## src/rtl/servo_sched_pkg.sv

```systemverilog
// Shared constants and slot record for the servo move scheduler.
// The slot record here is sized for the default 28-channel build.
package servo_sched_pkg;

    localparam int DEF_NUM_SERVOS    = 28;
    localparam int DEF_MAX_ACTIVE    = 4;
    localparam int DEF_SETTLE_CYCLES = 15_000_000;
    localparam int DEF_CNT_W         = 24;
    localparam int DEF_IDX_W         = $clog2(DEF_NUM_SERVOS);

    typedef struct packed {
        logic                 busy;
        logic [DEF_IDX_W-1:0] idx;
        logic [DEF_CNT_W-1:0] cnt;
    } slot_t;

endpackage

```

## src/rtl/servo_move_scheduler_rr_pick.sv

```systemverilog
// Round-robin picker: rotates the request vector to start at ptr, finds the first set bit,
// and maps the result back to an absolute index.
module rr_pick #(
    parameter int N     = 28,
    parameter int IDX_W = $clog2(N)
) (
    input  logic [N-1:0]     req,
    input  logic [IDX_W-1:0] ptr,
    output logic             found,
    output logic [IDX_W-1:0] idx
);

    logic [N-1:0] rotated;
    int           offset;
    int           sum;

    always_comb begin
        rotated = '0;
        offset  = 0;
        sum     = 0;
        for (int k = 0; k < N; k++) begin
            sum = int'(ptr) + k;
            if (sum >= N) sum = sum - N;
            rotated[k] = req[IDX_W'(sum)];
        end
        found = |rotated;
        for (int k = N - 1; k >= 0; k--) begin
            if (rotated[k]) offset = k;
        end
        sum = int'(ptr) + offset;
        if (sum >= N) sum = sum - N;
        idx = IDX_W'(sum);
    end

endmodule

```

## src/rtl/servo_move_scheduler.sv

```systemverilog
// Releases segment-pattern changes to the servo pins, keeping at most MAX_ACTIVE servos
// moving at once; grants are round-robin and each grant occupies a slot for SETTLE_CYCLES.
module servo_move_scheduler
    import servo_sched_pkg::*;
#(
    parameter int                    NUM_SERVOS    = DEF_NUM_SERVOS,
    parameter int                    MAX_ACTIVE    = DEF_MAX_ACTIVE,
    parameter int                    SETTLE_CYCLES = DEF_SETTLE_CYCLES,
    parameter int                    CNT_W         = DEF_CNT_W,
    parameter logic [NUM_SERVOS-1:0] RESET_PATTERN = '1
) (
    input  logic                              clk,
    input  logic                              reset,
    input  logic                              main_program,
    input  logic [NUM_SERVOS-1:0]             target,
    output logic [NUM_SERVOS-1:0]             applied,
    output logic [NUM_SERVOS-1:0]             in_motion,
    output logic                              grant_valid,
    output logic [$clog2(NUM_SERVOS)-1:0]     grant_idx,
    output logic [$clog2(MAX_ACTIVE+1)-1:0]   active_count,
    output logic                              busy
);

    localparam int IDX_W  = $clog2(NUM_SERVOS);
    localparam int ACT_W  = $clog2(MAX_ACTIVE + 1);
    localparam int SLOT_W = (MAX_ACTIVE > 1) ? $clog2(MAX_ACTIVE) : 1;
    localparam logic [CNT_W-1:0] CNT_LOAD = CNT_W'(SETTLE_CYCLES - 1);
    localparam logic [IDX_W-1:0] LAST_IDX = IDX_W'(NUM_SERVOS - 1);

    typedef struct packed {
        logic             busy;
        logic [IDX_W-1:0] idx;
        logic [CNT_W-1:0] cnt;
    } slot_rec_t;

    slot_rec_t             slots [MAX_ACTIVE];
    logic [IDX_W-1:0]      rr_ptr;
    logic [NUM_SERVOS-1:0] pending;
    logic [NUM_SERVOS-1:0] eligible;
    logic [NUM_SERVOS-1:0] motion_clr;
    logic [NUM_SERVOS-1:0] grant_mask;
    logic                  pick_found;
    logic [IDX_W-1:0]      pick_idx;
    logic                  free_found;
    logic [SLOT_W-1:0]     free_slot;
    logic                  do_grant;

    assign pending  = target ^ applied;
    assign eligible = pending & ~in_motion;

    rr_pick #(
        .N     (NUM_SERVOS),
        .IDX_W (IDX_W)
    ) u_pick (
        .req   (eligible),
        .ptr   (rr_ptr),
        .found (pick_found),
        .idx   (pick_idx)
    );

    // Free-slot search looks only at registered slot state, so a slot expiring on this
    // edge is reused one cycle later and the counter never feeds the arbiter directly.
    always_comb begin
        free_found   = 1'b0;
        free_slot    = '0;
        motion_clr   = '0;
        active_count = '0;
        for (int s = MAX_ACTIVE - 1; s >= 0; s--) begin
            if (!slots[s].busy) begin
                free_found = 1'b1;
                free_slot  = SLOT_W'(s);
            end
            if (slots[s].busy && slots[s].cnt == '0) motion_clr[slots[s].idx] = 1'b1;
            active_count = active_count + ACT_W'(slots[s].busy);
        end
    end

    assign do_grant = main_program & free_found & pick_found;

    always_comb begin
        grant_mask = '0;
        if (do_grant) grant_mask[pick_idx] = 1'b1;
    end

    always_ff @(posedge clk) begin
        for (int s = 0; s < MAX_ACTIVE; s++) begin
            if (reset) begin
                slots[s].busy <= 1'b0;
            end else if (do_grant && free_slot == SLOT_W'(s)) begin
                slots[s].busy <= 1'b1;
                slots[s].idx  <= pick_idx;
                slots[s].cnt  <= CNT_LOAD;
            end else if (slots[s].busy) begin
                if (slots[s].cnt == '0) slots[s].busy <= 1'b0;
                else                    slots[s].cnt  <= slots[s].cnt - CNT_W'(1);
            end
        end
    end

    always_ff @(posedge clk) begin
        if (reset) begin
            applied     <= RESET_PATTERN;
            in_motion   <= '0;
            rr_ptr      <= '0;
            grant_valid <= 1'b0;
            grant_idx   <= '0;
            busy        <= 1'b0;
        end else begin
            grant_valid <= do_grant;
            busy        <= (|pending) | (|in_motion);
            in_motion   <= (in_motion & ~motion_clr) | grant_mask;
            if (do_grant) begin
                applied[pick_idx] <= target[pick_idx];
                grant_idx         <= pick_idx;
                rr_ptr            <= (pick_idx == LAST_IDX) ? '0 : pick_idx + IDX_W'(1);
            end
        end
    end

endmodule

```

## config.mk

```make
export PLATFORM = asap7
export DESIGN_NAME = servo_move_scheduler
export DESIGN_NICKNAME = d
export VERILOG_FILES = /design/src/rtl/servo_sched_pkg.sv /design/src/rtl/servo_move_scheduler_rr_pick.sv /design/src/rtl/servo_move_scheduler.sv
export SDC_FILE = /design/constraint.sdc
export NUM_CORES = 1
export LEC_CHECK = 0
export BUFFER_PORTS_ARGS = -buffer_cell BUFx3_ASAP7_75t_R
export CAP_MARGIN = 25
export CELL_PAD_IN_SITES_DETAIL_PLACEMENT = 1
export CELL_PAD_IN_SITES_GLOBAL_PLACEMENT = 1
export CORE_MARGIN = 1
export CORE_UTILIZATION = 28
export CORNER = TC
export CTS_CLUSTER_DIAMETER = 40
export DETAILED_ROUTE_END_ITERATION = 10
export GPL_TIMING_DRIVEN = 0
export HOLD_SLACK_MARGIN = 10.0
export PLACE_DENSITY = 0.61
export SLEW_MARGIN = 5
export SYNTH_ARGS = -nofsm -noshare
export SYNTH_HDL_FRONTEND = slang
export SYNTH_SLANG_ARGS = --single-unit
export TNS_END_PERCENT = 20
```

## constraint.sdc

```tcl
# times in ps, capacitances in fF
create_clock -name clk -period 2370 [get_ports clk]
set_input_delay 237 -clock clk [delete_from_list [all_inputs] [get_ports clk]]
set_output_delay 237 -clock clk [all_outputs]
set_load 0.5 [all_outputs]
```

# Word-level counts from Yosys, hierarchy flattened
# Memories as Yosys holds them, arrays and structs flattened.
# Index checks and enable logic that the tools add are counted.
[totals] ff_bits=68 output_inout_bits=66 n_memories=1 mem_bits_rw=120
[memory_table] name="slots" depth=4 word_bits=30 read_ports=4 rd_clocked_by_memory_dff=0 wr=4 line_no="servo_move_scheduler.sv:36" rtl="slot_rec_t slots [MAX_ACTIVE];"
[classes] magnitude_cmp=67 add_sub_neg=65 eq_ne=4 n_bitwise=24 n_reduce_logical=21 n_mux=234
[ops] op="$mux 5" n=58
[ops] op="$lt 5x7->1 const B" n=28
[ops] op="$ge 6x5->1 const B" n=28
[ops] op="$bmux 1 s5" n=29
[ops] op="$mux 28" n=5
[ops] op="$sub 5x3->5 const B" n=28
[ops] op="$mux 1" n=128
[ops] op="$or 28x28->28" n=4
[ops] op="$logic_not 24->1" n=4
[ops] op="$mux 24" n=4
[ops] op="$sub 24x1->24 const B" n=4
[ops] op="$reduce_or 28->1" n=3
[ops] op="$add 5x5->6 const B" n=12
[ops] op="$and 28x28->28" n=2
[ops] op="$not 28->28" n=2
[ops] op="$add 5x4->6 const B" n=8
[ops] op="$lt 5x6->1 const B" n=5
[ops] op="$bwmux 28" n=1
[ops] op="$xor 28x28->28" n=1
[ops] op="$demux 1 s5" n=5
[ops] op="$ge 5x1->1 const B" n=5
[ops] op="$add 5x3->6 const B" n=4
[ops] op="$logic_and 1x1->1" n=13
[ops] op="$or 1x1->1" n=13
[ops] op="other kinds (15)" n=21

# Longest topological paths before layout
# Gate-level depths: netlist (run 1).
[logic_depth] ltp_word=43 ltp_mapped=29 mapped_depth_nobuf=23

# Modules after synthesis
# From an unflattened synthesis (run 1), not the netlist that was laid out.
[unflattened] hier_cells=2153 hier_area_um2=251.272
[modules_own_cells] module="servo_move_scheduler" n_inst=1 area_each_um2=157.172 cells_per_inst=1249
[modules_own_cells] module="rr_pick" n_inst=1 area_each_um2=94.099 cells_per_inst=904

# Least setup slack after synthesis (run 1)
# OpenSTA, ideal clock, no wires.
[synth_path] path_type="input port to flip-flop" start="input target[5]" end="register applied[26]" arrival_ps=961.7 setup_time_ps=5.7 required_ps=2364.3 path_stages=26 path_buffers=4 slack_ps=1402.6 cell_sequence="XNOR2x2 > AO32x1 > BUFx6f > OR2x2 > OA211x2 > OR4x1 > AO221x1 > AO21x1 > AO221x1 > AO21x1 > AO21x2 > INVx1 > FAx1 > INVx1 > NAND2x1 > AO33x2 > XNOR2x1 > AO21x1 > AO221x1 > BUFx3 > AND2x2 > OA211x2 > OR5x1 > BUFx6f > BUFx12f > OA21x2"
[synth_between] elab_chain_cells=41
[synth_rtl] element="start: declaration" line_no="servo_move_scheduler.sv:15" rtl="input logic [NUM_SERVOS-1:0] target,"
[synth_rtl] element="$xor 28x28->28" line_no="servo_move_scheduler.sv:48" rtl="assign pending = target ^ applied;"
[synth_rtl] element="$and 28x28->28" line_no="servo_move_scheduler.sv:49" rtl="assign eligible = pending & ~in_motion;"
[synth_rtl] element="$bmux 1 s5" line_no="servo_move_scheduler_rr_pick.sv:24" rtl="rotated[k] = req[IDX_W'(sum)];"
[synth_rtl] element="$mux 1 (implied by the code) (2 in series)" line_no="servo_move_scheduler_rr_pick.sv:24"
[synth_rtl] element="$mux 5 (28 in series)" line_no="servo_move_scheduler_rr_pick.sv:28" rtl="if (rotated[k]) offset = k;"
[synth_rtl] element="$add 5x5->6" line_no="servo_move_scheduler_rr_pick.sv:30" rtl="sum = int'(ptr) + offset;"
[synth_rtl] element="$sub 5x3->5 or $ge 6x5->1 (tied branches)" line_no="servo_move_scheduler_rr_pick.sv:31" rtl="if (sum >= N) sum = sum - N;"
[synth_rtl] element="$mux 5" line_no="servo_move_scheduler_rr_pick.sv:31"
[synth_rtl] element="$lt 5x6->1 (implied by the code) or $ge 5x1->1 (tied branches)" line_no="servo_move_scheduler.sv:113" rtl="applied[pick_idx] <= target[pick_idx];"
[synth_rtl] element="$logic_and 1x1->1 (implied by the code)" line_no="servo_move_scheduler.sv:113"
[synth_rtl] element="$mux 1 (implied by the code)" line_no="servo_move_scheduler.sv:113"
[synth_rtl] element="$demux 1 s5" line_no="servo_move_scheduler.sv:113"
[synth_rtl] element="$bwmux 28" line_no="servo_move_scheduler.sv:113"
[synth_rtl] element="end signal: indexed assignment" line_no="servo_move_scheduler.sv:113"
[synth_rtl] element="end: declaration" line_no="servo_move_scheduler.sv:16" rtl="output logic [NUM_SERVOS-1:0] applied,"
# Several ways; a longest one is shown, not always the timed one. The select of a mux whose other input is x is not followed.
# A chain may end at the register's enable or synchronous reset.

# Final worst setup path (run 1)
[layout_path] start="input target[18]" end="register applied[0]"
# The elaborated chain is that of the path after synthesis.

==> results.env, run 1 <==
REPORT.FINAL.SETUP_VIOL=0
CRIT_PATH_MAX_FANOUT=10
GLOBAL_PLACER_S_FINAL_WEIGHTED_CONGESTION=0.682
SYNTH.LARGEST_AREA_CELL='DFFHQNx1'
DRT-VIAS-PER-INSTANCE=9.05
POSTCTSSETUPBUFFERS=0
ANTENNA-DIODE-COUNT=0
CLOCK_TREE_FROM_TRITONCTS='built'
DETAIL-ROUTE-ANTENNA-NETS=0
FINALNETCOUNT=2269
M2WIRELENGTH_UM=3420
FINAL_COMMON_CELL='AND3x1'
SUM_OF_NET_HALF_PERIMETERS_AFTER_DETAILED_PLACEMENT_UM=7610
POST_SYNTH_MAIN_AREA_CONTRIBUTORS='DFFHQNx1 (22%), AND3x1 (6.6%), OA21x2 (5.4%)'
CRIT_PATH_MAX_INCR_DELAY_PS=52
COUNT_OF_SYNTHESIS_STAGE_WARNINGS_FROM_YOSYS=1
DRIVE_ABOVE_1_SHARE_PCT=33.5
IR_WORST_VDD_mV=1.61
DETAILEDROUTE.FIRSTITERATIONVIOLATIONS=663
NUMPORTBUFFERS=95
GRT_MAX_DEGREE=18
PERIOD_SHARE_PCT=43.8
AREA_GROWTH_PCT=10.0
WORST_EP_ARRIVAL_TIME_PS=1109
ROUTED_WIRE_LENGTH_PER_INSTANCE_UM=3.82
FLOORPLAN.ROWS=110
FILLCELLCOUNT=4993
SLEW_AT_THE_PIN_WITH_THE_WORST_MAX_SLEW_SLACK_PS=131
SYNTH_CELLS=2122
DRC=0
CTS.CLK_SLEW.WORST_PATHS_PS=15
FFS_LATCHES_SYNTH=188
LAYOUT.CELLS.MOST_COMMON_LIST='AND3x1 (189), DFFHQNx1 (188), INVx1 (162)'
CELLPOWERDENSITY_nW_PER_UM2=3730
DETAIL_ROUTE.WIRELENGTH_UM=9650
LEAK_PWR_nW=253
UNREPAIRED_SETUP_ENDPOINTS_AFTER_GLOBAL_ROUTING='false'
PATH_CLASS='input port to flip-flop'
SETUP_TOTAL_NEGATIVE_SLACK_PS=0
MAX_SLEW_MARGIN_PCT=59.1
AREA_AFTER_DETAILED_PLACEMENT_UM2=266
INITIAL_CORE_UTIL_PCT=28.2
FIN_SKEW_PS=11.8
CTS_RESIZED=0
DIE_H_UM=31.9
CP-START-KIND='input port'
SYN-NUM-NETS=2155
NUMBER_OF_GLOBAL_ROUTE_VIAS_BEFORE_REPAIR=20200
CLOCK_TREE.ROOT_CELL='BUFx8'
GRT_FIRST_PASS_WIRELENGTH_UM=13400
POSTSYNTHAREAPERCELL_UM2=0.118
FLOORPLAN.DIE.WIDTH_UM=31.9
POST_SYNTH_NUM_CELL_TYPES=52
HTREE_NUM_LEVELS=4
CORE_FOOTPRINT_UM2=885
FMAX_MHz=964
POST-LAYOUT-TOTAL-POWER_mW=1.02
TIMING.FINAL.CRIT_PERIOD_PS=1038
PIN_COUNT=97
CTS_SINKS=188
DR.PASS1.ITERS=5
GRT_REMAINING_OVERFLOW=0
YOSYSSEQAREASHARE_PCT=22.0
SYN_AREA_UM2=250
WORST-ENDPOINT-REQUIRED_PS=2442
CP_SLOWEST_CELL='AO32x1'
HOLD_VIOL_FINAL=0
RUN_STATUS='finished, final reports clean'
YS.FLOP_TYPE='DFFHQNx1'
WORSTHOLDPATHTYPE='flip-flop to flip-flop'
CTS.HOLD.BUFFERS_ADDED=0
ROUTE.M3.WL_UM=4850
M4ROUTEDLENGTH_UM=1090
MULTI_INPUT_GATE_AREA_IN_THE_FINAL_LAYOUT_UM2=177
CLK_PATH_BUF_DEPTH=2
VIAS=22900
CLK_LATENCY_PS=86
REPORT.FINAL.SLEW_VIOL_COUNT=0
SYNTH.TOP_CELL.AREA_SHARE_PCT=22.0
SETUP.WORST_PATH.END_CLASS='flip-flop'
GRT_USAGE_PCT=11.1
TRITONCTS.NUM_BUFFERS=17
FIN_AREA_UM2=275
SEQUENTIAL_CELL_AREA_UM2=54.8
MAX_CAP_VIOL_COUNT=0
YS_ASYNC_SR_FRACTION_PCT=0
FLOORPLAN.DIE_AREA_UM2=1010
logic make-up (layout without fill, tap and decap cells):
kind of cell | Yosys count | after routing | share of synthesized area [%]
buf+inv | 284 | 411 | 7.13
xor+xnor | 84 | 84 | 5.42
compound gates | 662 | 662 | 31.5
fa+ha+maj | 2 | 2 | 0.164
flops | 188 | 188 | 22.0
simple gates | 902 | 902 | 33.8
per-stage QoR:
| step | hold WS [ps] | worst slack (ps) | util [%] | cells |
|---|---|---|---|---|
| 2_1_floorplan | 49.9 | 1403 | - | 2122 |
| 3_3_place_gp | 51.5 | 1282 | 30.0 | 2493 |
| 3_5_place_dp | 52.1 | 1279 | 30.0 | 2493 |
| 4_1_cts | 52.1 | 1354 | 31.0 | 2525 |
| 5_1_grt | 53.5 | 1323 | 31.0 | 2525 |
| 6_report | 51.9 | 1332 | 31.0 | 2525 |
final cells by class:
type,count,share of cell area [%]
Buffer,121,3.88
Clock buffer,23,2.47
Clock inverter,9,0.674
Inverter,163,2.60
Multi-Input combinational cell,1650,64.4
Sequential cell,188,20.0
Tap cell,276,2.93
Timing Repair Buffer,95,3.03
metal layers:
metal | up-vias | track usage, % | part of all wire, %
M1 | 7965 | - | -
M2 | 12900 | 24.3 | 35
M3 | 1744 | 23.9 | 50
M4 | 236 | 3.33 | 11
M5 | 2 | 2.35 | 2.9
M6 | 0 | 0 | 0.010
M7 | - | 0 | 0
flip-flops by register name, indices dropped and copies added, names as in the netlist:
name / count
in_motion: 28
busy: 1
applied: 28
slots: 120
grant_idx: 5
rr_ptr: 5
grant_valid: 1
worst max-delay path: cells and delay by family:
| kind | cells | cell delay, ps |
|---|---|---|
| AOI/OAI and AO/OA | 10 | 343 |
| xor gates and xnor gates | 2 | 70 |
| adders and majority gates | 1 | 31 |
| buffers and inverters | 6 | 136 |
| and+or+nand+nor | 7 | 268 |
worst paths after layout:
check                             startpoint            to  slack (ps)  cells past startpoint
worst max-delay path              target[18]    applied[0]        1332                     26
worst min-delay path            slots[3][23]  slots[3][23]          52                      1
worst max register to register     rr_ptr[1]    applied[0]        1403                     26
worst min register to register  slots[3][23]  slots[3][23]          52                      1
report_power, final:
part           leakage, nW  internal [mW]  switching [mW]
Sequential            41.1          0.121          0.0191
Clock                 12.0         0.0635          0.0433
Combinational          200          0.325           0.452
Total                  253          0.509           0.514
cell usage after synthesis, types with 15 or more instances:
library cell / number
OAI21x1: 45
OA21x2: 132
OR4x1: 34
OA211x2: 45
AOI22x1: 15
NAND3x1: 33
OR3x1: 113
NAND2x1: 153
AOI21x1: 80
OR2x2: 69
AO21x1: 147
NOR2x1: 90
XNOR2x2: 57
XOR2x2: 23
AND3x1: 189
AND4x1: 47
BUFx2: 89
DFFHQNx1: 188
BUFx3: 15
AO32x1: 41
AND5x1: 19
AO221x1: 80
AOI211x1: 19
INVx1: 162
AND2x2: 131
(Power assumes the default switching activity.)
==> run 2, diff against run 1 <==
==> constraint.sdc (replaced) <==
# times in ps, capacitances in fF
create_clock -name clk -period 966 [get_ports clk]
set_input_delay 96.6 -clock clk [delete_from_list [all_inputs] [get_ports clk]]
set_output_delay 96.6 -clock clk [all_outputs]
set_load 0.5 [all_outputs]
==> results.env, run 2 (synthesis results as in run 1) <==
GRT_USAGE_PCT=11.1  # unchanged
LAYOUT.CELLS.MOST_COMMON_LIST='AND3x1 (189), DFFHQNx1 (187), INVx1 (162)'
PLACE_WORST_SETUP_SLACK_PS=15.6  # -1264 ps
UNREPAIRED_SETUP_ENDPOINTS_AFTER_GLOBAL_ROUTING='false'
FLOORPLAN.DIE_AREA_UM2=1010  # unchanged
DRT-VIAS-PER-INSTANCE=9.03  # -0.26%
CRIT_PATH_MAX_INCR_DELAY_PS=56  # +4 ps
REGTOREGSTARTPOINT='rr_ptr[4]'
ANTENNA-DIODE-COUNT=0  # unchanged
REG.LARGEST.LIST='slots (120), applied (28), in_motion (28)'
DIE_H_UM=31.9  # unchanged
SUM_OF_NET_HALF_PERIMETERS_AFTER_DETAILED_PLACEMENT_UM=7610  # unchanged
FMAX_MHz=1050
CLK_LATENCY_PS=86  # about the same
AREA_GROWTH_PCT=10.0  # about the same
SLEW_AT_THE_PIN_WITH_THE_WORST_MAX_SLEW_SLACK_PS=131  # +0.252 ps
GRT_MAX_DEGREE=18  # unchanged
WORST-ENDPOINT-REQUIRED_PS=1042  # -1399 ps
DETAILEDROUTE.FIRSTITERATIONVIOLATIONS=587  # -11%
LARGEST_REGISTER_FFS=120  # unchanged
MAX_FLOP_REGISTER='slots'
ROUTED_WIRE_LENGTH_PER_INSTANCE_UM=3.82  # about the same
WORST_HOLD_SLACK_PS=51.9  # +0.000900 ps
FINAL_COMMON_CELL='AND3x1'
CRITPATHLAUNCH='rr_ptr[4]'
NUMPORTBUFFERS=95  # unchanged
HTREE_NUM_LEVELS=4  # unchanged
SETUP_TOTAL_NEGATIVE_SLACK_PS=0  # unchanged
DETAIL_ROUTE.WIRELENGTH_UM=9660  # about the same
GLOBAL_PLACER_S_FINAL_WEIGHTED_CONGESTION=0.682  # unchanged
TIMING.FINAL.CRIT_PERIOD_PS=951
MAX_SLEW_MARGIN_PCT=59.0  # -0.079 points
POSTCTSSETUPBUFFERS=0  # unchanged
CTS.CLK_SLEW.WORST_PATHS_PS=16  # about the same
RUN_STATUS='finished, final reports clean'
DRC=0  # unchanged
FLOORPLAN.DIE.WIDTH_UM=31.9  # unchanged
POST-LAYOUT-TOTAL-POWER_mW=2.51  # +150%
FLOORPLAN.ROWS=110  # unchanged
LEAK_PWR_nW=254  # about the same
CORE_FOOTPRINT_UM2=885  # unchanged
IR_WORST_VDD_mV=3.97  # +150%
CLOCK_TREE.ROOT_CELL='BUFx8'
HOLD_VIOL_FINAL=0  # unchanged
CTS_RESIZED=0  # unchanged
POSTLAYOUTSETUPSLACKWORST_PS=15.2  # -1317 ps
DETAIL-ROUTE-ANTENNA-NETS=0  # unchanged
GRT_FIRST_PASS_WIRELENGTH_UM=13400  # unchanged
WORSTHOLDPATHTYPE='flip-flop to flip-flop'
REPORT.FINAL.SETUP_VIOL=0  # unchanged
WORST_PATH_MOST_REPEATED_CELL='BUFx2'
CTS.HOLD.BUFFERS_ADDED=0  # unchanged
HOLDCRITSTARTPOINT='slots[3][23]'
SETUP.WORST_PATH.END_CLASS='flip-flop'
FINALNETCOUNT=2269  # unchanged
PIN_COUNT=97  # unchanged
CLK_PATH_BUF_DEPTH=2  # unchanged
FILLCELLCOUNT=4992  # -0.020%
GRT_REMAINING_OVERFLOW=0  # unchanged
CRIT_PATH_MAX_FANOUT=10  # unchanged
CLOCK_TREE_FROM_TRITONCTS='built'
PERIOD_SHARE_PCT=98.4
REPORT.FINAL.SLEW_VIOL_COUNT=0  # unchanged
CP_SLOWEST_CELL='BUFx2'
VIAS=22800  # -0.26%
DR.PASS1.ITERS=4  # -1
TRITONCTS.NUM_BUFFERS=17  # unchanged
MAX_CAP_VIOL_COUNT=0  # unchanged
PATH_CLASS='flip-flop to flip-flop'
CTS_SINKS=188  # unchanged
FIN_SKEW_PS=12.5  # +0.636 ps
DRIVE_ABOVE_1_SHARE_PCT=33.6  # +0.089 points
INITIAL_CORE_UTIL_PCT=28.2  # unchanged
CELLPOWERDENSITY_nW_PER_UM2=9140  # +150%
CP-START-KIND='flip-flop'
WORST_EP_ARRIVAL_TIME_PS=1027  # -82 ps
NUMBER_OF_GLOBAL_ROUTE_VIAS_BEFORE_REPAIR=20200  # unchanged
-- run 2: changes by cell type in the layout (fill, tap and decap cells not counted) --
cell      delta
DFFHQNx1     -1
DFFHQNx2     +1
NOR2x1       -1
NOR2x2       +1
-- run 2: per-stage QoR --
step	cell area [um2]	cells	util, %
floorplan	250	2122	-
global placement	266	2493	30.0
detailed placement	266	2493	30.0
CTS	275	2525	31.0
global route	275	2525	31.0
finish	275	2525	31.0
-- run 2: routing by layer --
| metal | GRT usage, % | routed length [um] |
|---|---|---|
| M7 | 0 | 0 |
| M6 | 0 | 5 |
| M5 | 2.35 | 278 |
| M4 | 3.33 | 1110 |
| M2 | 24.3 | 3420 |
| M3 | 23.9 | 4840 |
-- run 2: final timing paths --
path                       end  slack (ps)  depth (start not counted)
setup / recovery    applied[2]          15                         27
hold / removal    slots[3][23]          52                          1
setup reg to reg    applied[2]          15                         27
hold reg to reg   slots[3][23]          52                          1
-- run 2: worst max-delay path: cells and delay by family (launching register included) --
family                   cells  cell delay [ps]
adder cells (fa/ha/maj)      1               28
buffers and inverters       10              349
XOR/XNOR                     1               27
AND/OR/NAND/NOR              5              164
flip-flops                   1               50
AO/OA/AOI/OAI               10              293
-- run 2: cell type report --
type	count	area, um2	share of cell area (%)
plain buffers	121	10.7	3.88
clock buffers	23	6.78	2.47
clock inverters	9	1.85	0.674
inverters	163	7.14	2.60
multi-input cells	1650	177	64.5
flip-flops and latches	188	54.8	20.0
well taps	276	8.05	2.93
repair buffers	95	8.31	3.03
-- run 2: where the power goes --
group          leakage [nW]  internal [mW]  switching, mW
registers              41.2          0.297         0.0466
logic                   200          0.797           1.11
clock network          12.0          0.156          0.106
==> run 3, diff against run 2 <==
--- a/config.mk
+++ b/config.mk
@@ -8,7 +8,7 @@
 export BUFFER_PORTS_ARGS = -buffer_cell BUFx3_ASAP7_75t_R
 export CAP_MARGIN = 25
 export CELL_PAD_IN_SITES_DETAIL_PLACEMENT = 1
-export CELL_PAD_IN_SITES_GLOBAL_PLACEMENT = 1
+export CELL_PAD_IN_SITES_GLOBAL_PLACEMENT = 2
 export CORE_MARGIN = 1
 export CORE_UTILIZATION = 28
 export CORNER = TC
@@ -16,7 +16,7 @@
 export DETAILED_ROUTE_END_ITERATION = 10
 export GPL_TIMING_DRIVEN = 0
 export HOLD_SLACK_MARGIN = 10.0
-export PLACE_DENSITY = 0.61
+export PLACE_DENSITY = 0.69
 export SLEW_MARGIN = 5
 export SYNTH_ARGS = -nofsm -noshare
 export SYNTH_HDL_FRONTEND = slang
==> results.env, run 3 (synthesis results as in run 1) <==
GRT_FIRST_PASS_WIRELENGTH_UM=13400  # -0.42%
TOP_LAYER_USED='M7'
SETUP.WORST_PATH.END_CLASS='flip-flop'
FLOORPLAN.DIE_AREA_UM2=1010  # unchanged
FMAX_MHz=1050  # +0.23%
DRIVE_ABOVE_1_SHARE_PCT=33.6  # unchanged
WORST_EP_ARRIVAL_TIME_PS=1024  # -3 ps
GRT_MAX_DEGREE=19  # +1
REG.LARGEST.LIST='slots (120), applied (28), in_motion (28)'
FLOORPLAN.DIE.WIDTH_UM=31.9  # unchanged
ROUTED_WIRE_LENGTH_PER_INSTANCE_UM=3.86  # +1.0%
PIN_COUNT=97  # unchanged
REPORT.FINAL.SLEW_VIOL_COUNT=0  # unchanged
DETAILEDROUTE.FIRSTITERATIONVIOLATIONS=566  # -3.6%
DRC=0  # unchanged
HTREE_NUM_LEVELS=4  # unchanged
CRIT_PATH_MAX_FANOUT=10  # unchanged
HOLD_VIOL_FINAL=0  # unchanged
CLK_LATENCY_PS=87  # about the same
WORSTHOLDPATHTYPE='flip-flop to flip-flop'
CP-START-KIND='flip-flop'
DETAIL_ROUTE.WIRELENGTH_UM=9750  # +1.0%
INITIAL_CORE_UTIL_PCT=28.2  # unchanged
DIE_H_UM=31.9  # unchanged
SETUP_TOTAL_NEGATIVE_SLACK_PS=0  # unchanged
CTS.CLK_SLEW.WORST_PATHS_PS=16  # about the same
POWER.SHARE.SEQUENTIAL_PCT=13.7  # about the same
CLOCK_TREE_FROM_TRITONCTS='built'
CLK_PATH_BUF_DEPTH=2  # unchanged
AREA_GROWTH_PCT=9.88
MAX_FLOP_REGISTER='slots'
RUN_STATUS='finished, final reports clean'
PERIOD_SHARE_PCT=98.2  # -0.23 points
MAX_CAP_VIOL_COUNT=0  # unchanged
CTS.HOLD.BUFFERS_ADDED=0  # unchanged
LEAK_PWR_nW=253  # -0.18%
FINALNETCOUNT=2269  # unchanged
VIAS=22900  # +0.55%
DETAIL-ROUTE-ANTENNA-NETS=0  # unchanged
FLOORPLAN.ROWS=110  # unchanged
ANTENNA-DIODE-COUNT=0  # unchanged
SUM_OF_NET_HALF_PERIMETERS_AFTER_DETAILED_PLACEMENT_UM=7670  # +0.77%
REPORT.FINAL.SETUP_VIOL=0  # unchanged
NETSWITCHINGFRACTION_PCT=50.7  # +0.43 points
ROUTE.M3.WL_UM=4710  # -2.6%
M2WIRELENGTH_UM=3600  # +5.2%
CELLPOWERDENSITY_nW_PER_UM2=9140  # about the same
NUMBER_OF_GLOBAL_ROUTE_VIAS_BEFORE_REPAIR=20100  # -0.34%
M4ROUTEDLENGTH_UM=1110  # about the same
NUMPORTBUFFERS=95  # unchanged
POWER.INTERNAL_mW=1.24  # -1.0%
PATH_CLASS='flip-flop to flip-flop'
SLEW_AT_THE_PIN_WITH_THE_WORST_MAX_SLEW_SLACK_PS=133  # +1.54 ps
CLOCK_TREE.ROOT_CELL='BUFx8'
FIN_SKEW_PS=13.1  # +0.666 ps
GLOBAL_PLACER_S_FINAL_WEIGHTED_CONGESTION=0.665  # -2.4%
LARGEST_REGISTER_FFS=120  # unchanged
WORST-ENDPOINT-REQUIRED_PS=1041  # about the same
POWER.SWITCHING_mW=1.27  # +0.66%
CLKPWRFRAC_PCT=10.1  # -0.3 points
CORE_FOOTPRINT_UM2=885  # unchanged
DRT-VIAS-PER-INSTANCE=9.08  # +0.55%
FINAL_COMMON_CELL='AND3x1'
SHARE_COMB_OF_TOTAL_POWER_PCT=76.2  # +0.3 points
TIMING.FINAL.CRIT_PERIOD_PS=949  # -2.23 ps
POST-LAYOUT-TOTAL-POWER_mW=2.51  # -0.19%
UNREPAIRED_SETUP_ENDPOINTS_AFTER_GLOBAL_ROUTING='false'
GRT_USAGE_PCT=11.2  # +0.040 points
MAX_SLEW_MARGIN_PCT=58.5  # -0.48 points
TRITONCTS.NUM_BUFFERS=17  # unchanged
CTS_SINKS=188  # unchanged
DR.PASS1.ITERS=7  # +3
LAYOUT.CELLS.MOST_COMMON_LIST='AND3x1 (189), DFFHQNx1 (187), INVx1 (162)'
GRT_REMAINING_OVERFLOW=0  # unchanged
IR_WORST_VDD_mV=2.51  # -37%
run 3: changes by cell type in the layout (fill, tap and decap cells not counted), sizes merged:
| cell | change |
|---|---|
| BUF | -3 |
| INV | +3 |
run 3: area by class of cell:
class	instances	area (um2)
Sequential cell	188	54.8
Tap cell	276	8.05
Fill cell	4988	611
Multi-Input combinational cell	1650	177
Inverter	163	7.14
Buffer	121	10.7
Clock inverter	12	2.16
Clock buffer	20	6.07
Timing Repair Buffer	95	8.31
run 3: path summary, 6_finish.rpt:
check                    start      endpoint  slack (ps)  cells past startpoint
setup / recovery     rr_ptr[1]    applied[6]          17                     27
hold reg to reg   slots[3][23]  slots[3][23]          53                      1
setup reg to reg     rr_ptr[1]    applied[6]          17                     27
hold / removal    slots[3][23]  slots[3][23]          53                      1
run 3: power by group through the flow:
| stage | combinational, mW | clock [mW] | sequential (mW) |
|---|---|---|---|
| 2_1_floorplan | 1.49 | 0 | 0.340 |
| 3_3_place_gp | 1.87 | 0 | 0.351 |
| 3_5_place_dp | 1.87 | 0 | 0.351 |
| 4_1_cts | 1.88 | 0.256 | 0.344 |
| 5_1_grt | 1.95 | 0.262 | 0.347 |
| 6_report | 1.91 | 0.253 | 0.344 |
run 3: per-stage QoR:
stage                     cell area, um2  utilization (%)  hold slack, ps  worst slack, ps  instances
final                                274             31.0            52.6             17.4       2525
after global routing                 274             31.0            54.7             3.13       2525
after CTS                            274             31.0            52.8             19.2       2525
after detailed placement             266             30.0            52.8             17.7       2493
after global placement               266             30.0            51.3             14.8       2493
after floorplan                      250                -            49.9              139       2122
run 3: what timing repair did:
action,4_1_cts,5_1_grt
setup endpoints to repair,0,20
setup buffers,0,0
resized for setup,0,3
run 3: critical path: stages (launching register included):
cell and delay, ps:
DFFHQNx2 80, BUFx6f 34, BUFx12f 22, AND2x2 20, AO32x1 48, NOR2x2 34, NOR2x1 28, OA222x2 37
OR4x1 45, AO22x2 38, OR3x1 31, AO21x1 25, AO21x2 32, INVx1 18, FAx1 33, INVx1 26
NAND2x1 11, AO33x2 44, XNOR2x1 28, AO21x1 28, AO221x1 32, BUFx3 29, AND2x2 42, OA21x2 26
OR5x1 50, BUFx6f 27, BUFx12f 23, OA21x2 26
run 3: per-layer routing:
metal	vias to the layer above	GRT usage, %
M1	7962	-
M2	12900	25.2
M3	1825	23.1
M4	219	3.33
M5	6	2.59
M6	2	0
M7	-	0.110
